File: src/rtl/counter_seq_pkg.sv
// Shared types and defaults for the counter sequencing controller.
package counter_seq_pkg;

    typedef enum logic [1:0] {
        ST_IDLE  = 2'd0,
        ST_RUN   = 2'd1,
        ST_PAUSE = 2'd2,
        ST_DONE  = 2'd3
    } state_t;

    localparam int DEF_WIDTH   = 4;
    localparam int DEF_PRESC_W = 4;

endpackage

File: src/rtl/counter_seq_mod_counter.sv
// Modulo up-counter datapath: counts 0..limit on en, clr forces zero.
module mod_counter
    import counter_seq_pkg::*;
#(
    parameter int WIDTH = DEF_WIDTH
) (
    input  logic             clk,
    input  logic             rst,
    input  logic             en,
    input  logic             clr,
    input  logic [WIDTH-1:0] limit,
    output logic [WIDTH-1:0] count,
    output logic             at_limit
);

    logic [WIDTH-1:0] count_q;
    logic [WIDTH-1:0] count_d;

    assign at_limit = (count_q == limit);
    assign count    = count_q;

    // The only wrap path is the limit compare; the raw increment never overflows past limit.
    always_comb begin
        count_d = count_q;
        if (clr) begin
            count_d = '0;
        end else if (en) begin
            count_d = at_limit ? '0 : count_q + WIDTH'(1);
        end
    end

    always_ff @(posedge clk) begin
        if (rst) begin
            count_q <= '0;
        end else begin
            count_q <= count_d;
        end
    end

endmodule

File: src/rtl/counter_seq.sv
// Sequencing controller: config handshake, prescaler, run/pause/abort FSM and completion flags.
module counter_seq
    import counter_seq_pkg::*;
#(
    parameter int WIDTH   = DEF_WIDTH,
    parameter int PRESC_W = DEF_PRESC_W
) (
    input  logic               clk,
    input  logic               rst,
    input  logic               cfg_valid,
    output logic               cfg_ready,
    input  logic [WIDTH-1:0]   cfg_limit,
    input  logic [PRESC_W-1:0] cfg_presc,
    input  logic               cfg_reload,
    input  logic               start,
    input  logic               pause,
    input  logic               abort,
    input  logic               done_ack,
    output logic [WIDTH-1:0]   count,
    output logic               busy,
    output logic               tick,
    output logic               tc_pulse,
    output logic               done
);

    state_t             state_q, state_d;
    logic [PRESC_W-1:0] presc_cnt_q, presc_cnt_d;
    logic [WIDTH-1:0]   limit_q, limit_d;
    logic [PRESC_W-1:0] presc_q, presc_d;
    logic               reload_q, reload_d;
    logic               tc_pulse_q, tc_pulse_d;
    logic               done_q, done_d;
    logic               cnt_en, cnt_clr, at_limit;
    logic               cfg_xfer;

    assign tick     = (state_q == ST_RUN) && (presc_cnt_q == presc_q);
    assign cfg_xfer = cfg_valid && cfg_ready;
    assign tc_pulse = tc_pulse_q;
    assign done     = done_q;

    mod_counter #(.WIDTH(WIDTH)) u_mod_counter (
        .clk      (clk),
        .rst      (rst),
        .en       (cnt_en),
        .clr      (cnt_clr),
        .limit    (limit_q),
        .count    (count),
        .at_limit (at_limit)
    );

    always_ff @(posedge clk) begin
        if (rst) begin
            state_q <= ST_IDLE;
        end else begin
            state_q <= state_d;
        end
    end

    // Priority inside RUN/PAUSE: abort, then pause, then the tick.
    always_comb begin
        state_d = state_q;
        case (state_q)
            ST_IDLE:  if (start) state_d = ST_RUN;
            ST_RUN: begin
                if (abort)                              state_d = ST_IDLE;
                else if (pause)                         state_d = ST_PAUSE;
                else if (tick && at_limit && !reload_q) state_d = ST_DONE;
            end
            ST_PAUSE: begin
                if (abort)       state_d = ST_IDLE;
                else if (!pause) state_d = ST_RUN;
            end
            ST_DONE:  if (done_ack) state_d = ST_IDLE;
            default:  state_d = ST_IDLE;
        endcase
    end

    always_comb begin
        cfg_ready = (state_q == ST_IDLE) || (state_q == ST_DONE);
        busy      = (state_q == ST_RUN)  || (state_q == ST_PAUSE);
    end

    always_comb begin
        presc_cnt_d = presc_cnt_q;
        limit_d     = cfg_xfer ? cfg_limit  : limit_q;
        presc_d     = cfg_xfer ? cfg_presc  : presc_q;
        reload_d    = cfg_xfer ? cfg_reload : reload_q;
        tc_pulse_d  = 1'b0;
        done_d      = done_q;
        cnt_en      = 1'b0;
        cnt_clr     = 1'b0;
        case (state_q)
            ST_IDLE: begin
                if (start) begin
                    cnt_clr     = 1'b1;
                    presc_cnt_d = '0;
                end
            end
            ST_RUN: begin
                if (abort) begin
                    cnt_clr     = 1'b1;
                    presc_cnt_d = '0;
                end else if (!pause) begin
                    if (tick) begin
                        presc_cnt_d = '0;
                        cnt_en      = 1'b1;
                        if (at_limit) begin
                            tc_pulse_d = 1'b1;
                            if (!reload_q) done_d = 1'b1;
                        end
                    end else begin
                        presc_cnt_d = presc_cnt_q + PRESC_W'(1);
                    end
                end
            end
            ST_PAUSE: begin
                if (abort) begin
                    cnt_clr     = 1'b1;
                    presc_cnt_d = '0;
                end
            end
            ST_DONE: begin
                if (done_ack) done_d = 1'b0;
            end
            default: ;
        endcase
    end

    always_ff @(posedge clk) begin
        if (rst) begin
            presc_cnt_q <= '0;
            limit_q     <= '1;
            presc_q     <= '0;
            reload_q    <= 1'b0;
            tc_pulse_q  <= 1'b0;
            done_q      <= 1'b0;
        end else begin
            presc_cnt_q <= presc_cnt_d;
            limit_q     <= limit_d;
            presc_q     <= presc_d;
            reload_q    <= reload_d;
            tc_pulse_q  <= tc_pulse_d;
            done_q      <= done_d;
        end
    end

endmodule
File: config.mk
export PLATFORM = ihp-sg13g2
export DESIGN_NAME = counter_seq
export DESIGN_NICKNAME = d
export VERILOG_FILES = /design/src/rtl/counter_seq_pkg.sv /design/src/rtl/counter_seq_mod_counter.sv /design/src/rtl/counter_seq.sv
export SDC_FILE = /design/constraint.sdc
export NUM_CORES = 1
export LEC_CHECK = 0
export BUFFER_PORTS_ARGS = -buffer_cell sg13g2_buf_2
export CELL_PAD_IN_SITES_DETAIL_PLACEMENT = 0
export CELL_PAD_IN_SITES_GLOBAL_PLACEMENT = 1
export CORE_MARGIN = 24
export CORE_UTILIZATION = 40
export DETAILED_ROUTE_END_ITERATION = 16
export PLACE_DENSITY_LB_ADDON = 0.05
export SETUP_SLACK_MARGIN = 0.02
export SLEW_MARGIN = 20
export SYNTH_ARGS = -nofsm -noshare
export SYNTH_HDL_FRONTEND = slang
export SYNTH_SLANG_ARGS = --single-unit
File: constraint.sdc
create_clock -name clk -period 1.8 [get_ports clk]
set_clock_uncertainty 0.2 [all_clocks]
set_input_delay 0.18 -clock clk [delete_from_list [all_inputs] [get_ports clk]]
set_output_delay 0.18 -clock clk [all_outputs]
set_load 0.03 [all_outputs]
==> metrics, run 1 <==
outcome complete, no violations; number of CTS-inserted buffers 5; initial antenna violation count 0; Distinct cells, synth 27; share of layout cells above drive strength 1 between 10% and 20%; Critical Path End tick; sequential share of the synthesized area a little under half; Simple-Gate Fraction of Synth Area roughly 25%; RR Endpoint presc_cnt_q[0]$_SDFFE_PP0P_; Data required, critical path between 1 and 1.5 ns; via density per instance 5.113; Placed Cells approximately 180; share of the synthesized area in the top cell type 46.14%; Max-slew headroom between 80% and 90%; Peak VDD IR ~1.8 mV; cell leakage power 173.3 nW; register bit total from synthesis 21; DRT antenna net count 0; critical path, cell by cell xor2_1 > nor4_2 > nor2b_1 > buf_2; Root Driver buf_4; max-cap violations 0; Tapcells 0; Finish-stage setup viols 0; Mapped Cells ~140; Fin. Hold Viols 0; multiplexer share of the synthesized area under 10%; min-delay worst type in2reg; total number of vias approximately 1000; nets@finish 210; Setup crit end kind output port; growth of design area from synthesis to finish 21.72%; Residual DRC 0; Global Route Usage Sum about 3.7%; vias in the first global route between 1000 and 1500; num ports 25; die width between 100 and 150 um; sw power about 180 uW; first-pass GRT wire length between 6000 and 7000 um; DR pass1 iterations 4; Most used DFF post-synth dfrbpq_1; fin crit period ~1.5 ns; Critical R2R Launch state_q[0]$_SDFFE_PP0P_; WHS around 0.011 ns; Yosys top cell by area dfrbpq_1; crit path max fanout 5; DRT Wirelength between 3000 and 4000 um; Slew @ Worst Pin 0.4126 ns; core area ~0.0053 mm^2; Final period util between 80 and 90%; final setup TNS 0 ns; R2R setup slack 0.30 ns; Mapped Area around 0.0022 mm^2; CTS tree built; FP Rows 19; drt first-iter violations 35; largest family of logic cells by synthesized area simple AND/OR/NAND/NOR gates; RSZ-0062 raised after global routing false; Worst path max stage delay approximately 0.26 ns; Synth area leaders dfrbpq_1 (46%), xnor2_1 (5.9%), nand2_1 (5.2%); HPWL after DPL around 3200 um; ANT cells 0; register share of total power roughly 66%; Pint about 800 uW; gr ovfl total 0; Arr. time, crit path between 1 and 1.5 ns; final core utilization about half; Metal3 routed WL approximately 1700 um; H-tree lvl count 2; clock-pin slew on the worst setup and hold paths about 0.04 ns; Clock Tree Buf Depth 2; worst setup path startpoint presc_cnt_q[1]$_SDFFE_PP0P_; Final Cell Area 0.002714 mm^2; register area 0.001029 mm^2; maximum clock rate 667.2 MHz; Die Y around 120 um; Worst-Skew Late Latency between 0.15 and 0.2 ns; commonest non-fill, non-tap cell in the layout buf_2; combinational share of power 11.6%; part of the power in the clock network between 20% and 30%; Initial Utilization between 40% and 50%; Slew Limit Fails 0; overall die area 0.01505 mm^2; max-fanout violation count 0; largest net degree at the start of global routing 9; XOR/XNOR Fraction of Synth Area under 10%; Metal2 Wirelength 2299 um; Cell Pwr Density roughly 360 mW/mm^2; Ys Warns 1; slowest CP cell nor4_2; sw frac 17.94%; WL per Instance about 20 um; type of origin of the critical path register; dpl cell area 0.002533 mm^2; Layout Cells excl Fill between 150 and 200; postcts setup bufs 0; Filler cells ~330; Setup CP Type reg2out; compound-cell area share of the yosys netlist under 10%; port buffer count 24; CTS Sinks 21; placer congestion estimate 0.4666; Metal4 WL 27 um; Post-Syn Area per Cell around 16 um^2; commonest non-fill, non-tap cells in the layout buf_2 (24), dfrbpq_1 (21), tiehi (21); area of the multi-input gates between 0.001 and 0.0015 mm^2; worst reg-to-reg path cell count 6
critical path: cells and delay by family, from the launching register on:
family,cells,cell delay [ns]
XOR/XNOR,1,0.14
buffers and inverters,1,0.13
AND/OR/NAND/NOR,2,0.42
flip-flops,1,0.24
flip-flops by register name, summed over array words and instances, names as in the netlist:
name and cells:
limit_q 4, reload_q 1, presc_q 4, done 1, presc_cnt_q 4, u_mod_counter.count 4
state_q 2, tc_pulse 1
through the flow:
| step | total power, mW | setup slack [ns] |
|---|---|---|
| after floorplan | 0.7365 | 0.3230 |
| after global placement | 0.7609 | 0.3664 |
| after detailed placement | 0.7616 | 0.3474 |
| after CTS | 0.9867 | 0.1362 |
| after global routing | 1.018 | 0.1681 |
| final | 0.9758 | 0.3012 |
synthesized netlist by cell type (all sizes together) (2+ instances only):
cell and n:
o21ai 5, or4 3, nor4 4, a221oi 2, a21oi 12, nand2 16, nor2 12, nor3 6
nand2b 2, nand3 5, xor2 4, inv 8, or2 7, nor2b 4, and2 2, mux2 6
xnor2 9, nand4 2, dfrbpq 21, buf 5
what timing repair did:
| action | in CTS | in global routing |
|---|---|---|
| hold buffers | 5 | 0 |
| gates resized for setup | 0 | 1 |
| hold endpoints to repair | 5 | 0 |
| endpoints found under the setup margin | 0 | 1 |
layer usage:
metal / GRT usage, % / up-vias / part of all wire, %
Metal1: - / 576 / -
Metal2: 9.495 / 414 / 58
Metal3: 5.759 / 7 / 42
Metal4: 0 / 0 / 0.68
Metal5: 0 / - / 0
power by group through the flow:
stage               Clock (mW)  Combinational [mW]  Sequential [mW]
finish                   0.214               0.114            0.648
global route             0.243               0.126            0.649
CTS                      0.226               0.113            0.648
detailed placement           0               0.105            0.656
global placement             0               0.105            0.656
floorplan                    0              0.0829            0.654
cell type report:
type | count | area share (%)
Clock inverter | 3 | 0.6016
Clock buffer | 5 | 2.674
Tie cell | 21 | 5.615
Timing Repair Buffer | 34 | 12.37
Sequential cell | 21 | 37.90
Multi-Input combinational cell | 103 | 39.24
Inverter | 8 | 1.604
cells by family (layout without fill, tap and decap cells):
logic type,count (synthesis),count (layout)
AO/OA/AOI/OAI,20,20
XOR/XNOR,13,13
buffers and inverters,14,50
flip-flops,21,21
multiplexers,6,6
other,1,21
AND/OR/NAND/NOR,64,64
worst min-delay path by stage:
stage                                      from                 endpoint  slack (ns)  cells past startpoint
after floorplan           reload_q$_SDFFE_PP0P_    reload_q$_SDFFE_PP0P_        0.08                      2
after global placement    reload_q$_SDFFE_PP0P_    reload_q$_SDFFE_PP0P_        0.09                      2
after detailed placement  reload_q$_SDFFE_PP0P_    reload_q$_SDFFE_PP0P_        0.09                      2
after CTS                                 pause  state_q[1]$_SDFFE_PP0P_       0.001                      3
after global routing                      pause  state_q[1]$_SDFFE_PP0P_       0.009                      3
final                                     pause  state_q[1]$_SDFFE_PP0P_        0.01                      3
No activity file was read; power rests on OpenSTA's default activity.
==> run 2: changes to the inputs <==
--- a/config.mk
+++ b/config.mk
@@ -5,6 +5,7 @@
 export SDC_FILE = /design/constraint.sdc
 export NUM_CORES = 1
 export LEC_CHECK = 0
+export ABC_AREA = 1
 export BUFFER_PORTS_ARGS = -buffer_cell sg13g2_buf_2
 export CELL_PAD_IN_SITES_DETAIL_PLACEMENT = 0
 export CELL_PAD_IN_SITES_GLOBAL_PLACEMENT = 1
==> constraint.sdc (replaced) <==
create_clock -name clk -period 1.42 [get_ports clk]
set_clock_uncertainty 0.2 [all_clocks]
set_input_delay 0.142 -clock clk [delete_from_list [all_inputs] [get_ports clk]]
set_output_delay 0.142 -clock clk [all_outputs]
set_load 0.03 [all_outputs]
==> metrics, run 2 <==
outcome complete, no violations; WL per Instance 18.86 um (-7.6%); ANT cells 0 (unchanged); initial antenna violation count 0 (unchanged); Slew Limit Fails 0 (unchanged); port buffer count 24 (unchanged); commonest non-fill, non-tap cell in the layout inv_1; crit path buf inv count 1 (unchanged); synth cell count leaders inv_1 (22), dfrbpq_1 (21), nand2_1 (20); worst setup margin 0.1105 ns (-0.1906 ns); number of CTS-inserted buffers 5 (unchanged); max-cap violations 0 (unchanged); Metal2 Wirelength 2231 um (-3.0%); gr ovfl total 0 (unchanged); Yosys top cell by area dfrbpq_1; Fin. Hold Viols 0 (unchanged); HPWL after DPL 3317 um (+3.6%); maximum clock rate 763.7 MHz; Arr. time, crit path 0.97 ns (-0.15 ns); Ys Warns 1 (unchanged); multiplexer share of the synthesized area 0% (-5.0 points); Filler cells 282 (-14%); most numerous cell in the Yosys netlist inv_1; nets@finish 233 (+11%); Initial Utilization 43.43% (+1.7 points); clock-pin slew on the worst setup and hold paths 0.04 ns (about the same); Finish-stage setup viols 0 (unchanged); WHS 0.01333 ns (+0.002422 ns); Post-Syn Area per Cell 14.37 um^2 (-10%); num ports 25 (unchanged); Root Driver buf_4; Setup crit end kind output port; commonest non-fill, non-tap cells in the layout inv_1 (25), buf_2 (24), tiehi (21); FP Rows 18 (-1); Worst-Skew Late Latency 0.19 ns (about the same); first-pass GRT wire length 6616 um (+5.0%); Metal4 WL 38 um (+41%); Slew @ Worst Pin 0.2115 ns (-0.2011 ns); RSZ-0062 raised after global routing false; Clock Tree Buf Depth 2 (unchanged); max-fanout violation count 0 (unchanged); Mapped Area 0.002170 mm^2 (-2.7%); Tapcells 0 (unchanged); DRT Wirelength 4112 um (+3.3%); H-tree lvl count 2 (unchanged); Mapped Cells 151 (+8.6%); share of the synthesized area in the top cell type 47.41% (+1.3 points); Worst path max stage delay 0.22 ns (-0.04 ns); Power Total 1.753 mW (+80%); Synth area leaders dfrbpq_1 (47%), a21oi_1 (7.1%), nand2_1 (6.7%); Largest delay share family, worst path simple AND/OR/NAND/NOR gates; Place WS 0.1430 ns (-0.2043 ns); Metal3 routed WL 1840 um (+11%); type of origin of the critical path register; die width 121.7 um (-0.82%); Residual DRC 0 (unchanged); crit path max fanout 5 (unchanged); compound-cell area share of the yosys netlist 10.87% (+2.2 points); drt first-iter violations 62 (+77%); Simple-Gate Fraction of Synth Area 27.34% (+2.2 points); Die Y 121.7 um (-0.82%); min-delay worst type in2reg; critical path, cell by cell xnor2_1 > nand2_2 > nor2_2 > and2_1 > buf_2; fin crit period between 1 and 1.5 ns; Final period util slightly above 90%; final setup TNS 0 ns (unchanged); Global Route Usage Sum 4.099% (+0.39 points); XOR/XNOR Fraction of Synth Area 7.358% (-1.1 points); CTS Sinks 21 (unchanged); register bit total from synthesis 21 (unchanged); vias in the first global route 1138 (+10%); share of layout cells above drive strength 1 19.72% (+3.8 points); sequential share of the synthesized area 47.41% (+1.3 points); busiest grt layer Metal2; cell leakage power 147.1 nW (-15%); slowest CP cell dfrbpq_1; DR pass1 iterations 4 (unchanged); final core utilization 57.08% (+6.3 points); Cell Pwr Density 614.7 mW/mm^2 (+71%); Distinct cells, synth 20 (-26%); placer congestion estimate 0.4883 (+4.7%); CTS tree built; Peak VDD IR 3.988 mV (+120%); Max-slew headroom 91.56% (+8.0 points); Metal4 Resource Use GR 0% (unchanged); overall die area 0.01480 mm^2 (-1.6%); core area 0.004997 mm^2 (-6.5%); Metal3 usage 7.044% (+1.3 points); Data required, critical path 1.08 ns (-0.34 ns); via density per instance 5.000 (-2.2%); Setup CP Type reg2out; Metal2 Track Usage GR 9.635% (+0.14 points); Most used DFF post-synth dfrbpq_1; largest family of logic cells by synthesized area simple AND/OR/NAND/NOR gates; total number of vias 1090 (+9.3%); largest net degree at the start of global routing 9 (unchanged); DRT antenna net count 0 (unchanged); growth of design area from synthesis to finish 31.44%
==> run 2: timing repair <==
| action | 4_1_cts | 5_1_grt |
|---|---|---|
| setup buffers | 0 | 2 |
| hold endpoints to repair | 14 | 1 |
| resized for setup | 0 | 4 |
| hold buffers | 11 | 1 |
| endpoints found under the setup margin | 0 | 13 |
==> run 2: worst paths after layout <==
| path | end | depth (start not counted) | slack, ns | from |
|---|---|---|---|---|
| setup / recovery | tick | 5 | 0.11 | presc_cnt_q[3]$_SDFFE_PP0P_ |
| hold / removal | done$_SDFFE_PP0P_ | 4 | 0.01 | pause |
| setup reg to reg | presc_cnt_q[0]$_SDFFE_PP0P_ | 7 | 0.13 | state_q[1]$_SDFFE_PP0P_ |
| hold reg to reg | done$_SDFFE_PP0P_ | 2 | 0.09 | done$_SDFFE_PP0P_ |
==> run 2: routing by layer <==
layer,part of all wire (%),up-vias
Metal4,0.92,2
Metal1,-,616
Metal5,0.049,-
Metal3,45,14
Metal2,54,458
==> run 2: worst reg2reg max path: cells and delay by family, from the launching register on <==
| family | cells | stage delay (ns) |
|---|---|---|
| and+or+nand+nor | 4 | 0.44 |
| DFF | 1 | 0.23 |
| AOI/OAI and AO/OA | 1 | 0.08 |
| buffers and inverters | 2 | 0.20 |
==> run 2: logic make-up after synthesis <==
group | Yosys count
xor gates and xnor gates | 11
and+or+nand+nor | 67
AOI/OAI and AO/OA | 26
other | 1
buffers and inverters | 25
DFF | 21
==> run 2: metrics by stage <==
| stage | instances | cell area [um^2] |
|---|---|---|
| 3_5_place_dp | 196 | 2540 |
| 4_1_cts | 215 | 2809 |
| 6_report | 218 | 2852 |
| 2_1_floorplan | 171 | 2315 |
| 5_1_grt | 218 | 2852 |
| 3_3_place_gp | 196 | 2540 |
==> run 2: power breakdown <==
| group | switching (mW) | internal (mW) |
|---|---|---|
| registers | 0.0518 | 0.914 |
| logic | 0.316 | 0.202 |
| clock network | 0.132 | 0.136 |
==> run 2: cell type report <==
class / count / area (um^2) / share of cell area (%)
repair buffers: 41 / 450.0 / 15.78
multi-input cells: 104 / 999.7 / 35.05
clock buffers: 5 / 72.58 / 2.545
inverters: 23 / 130.6 / 4.580
clock inverters: 3 / 16.33 / 0.5725
flip-flops and latches: 21 / 1031 / 36.13
tie cells: 21 / 152.4 / 5.344
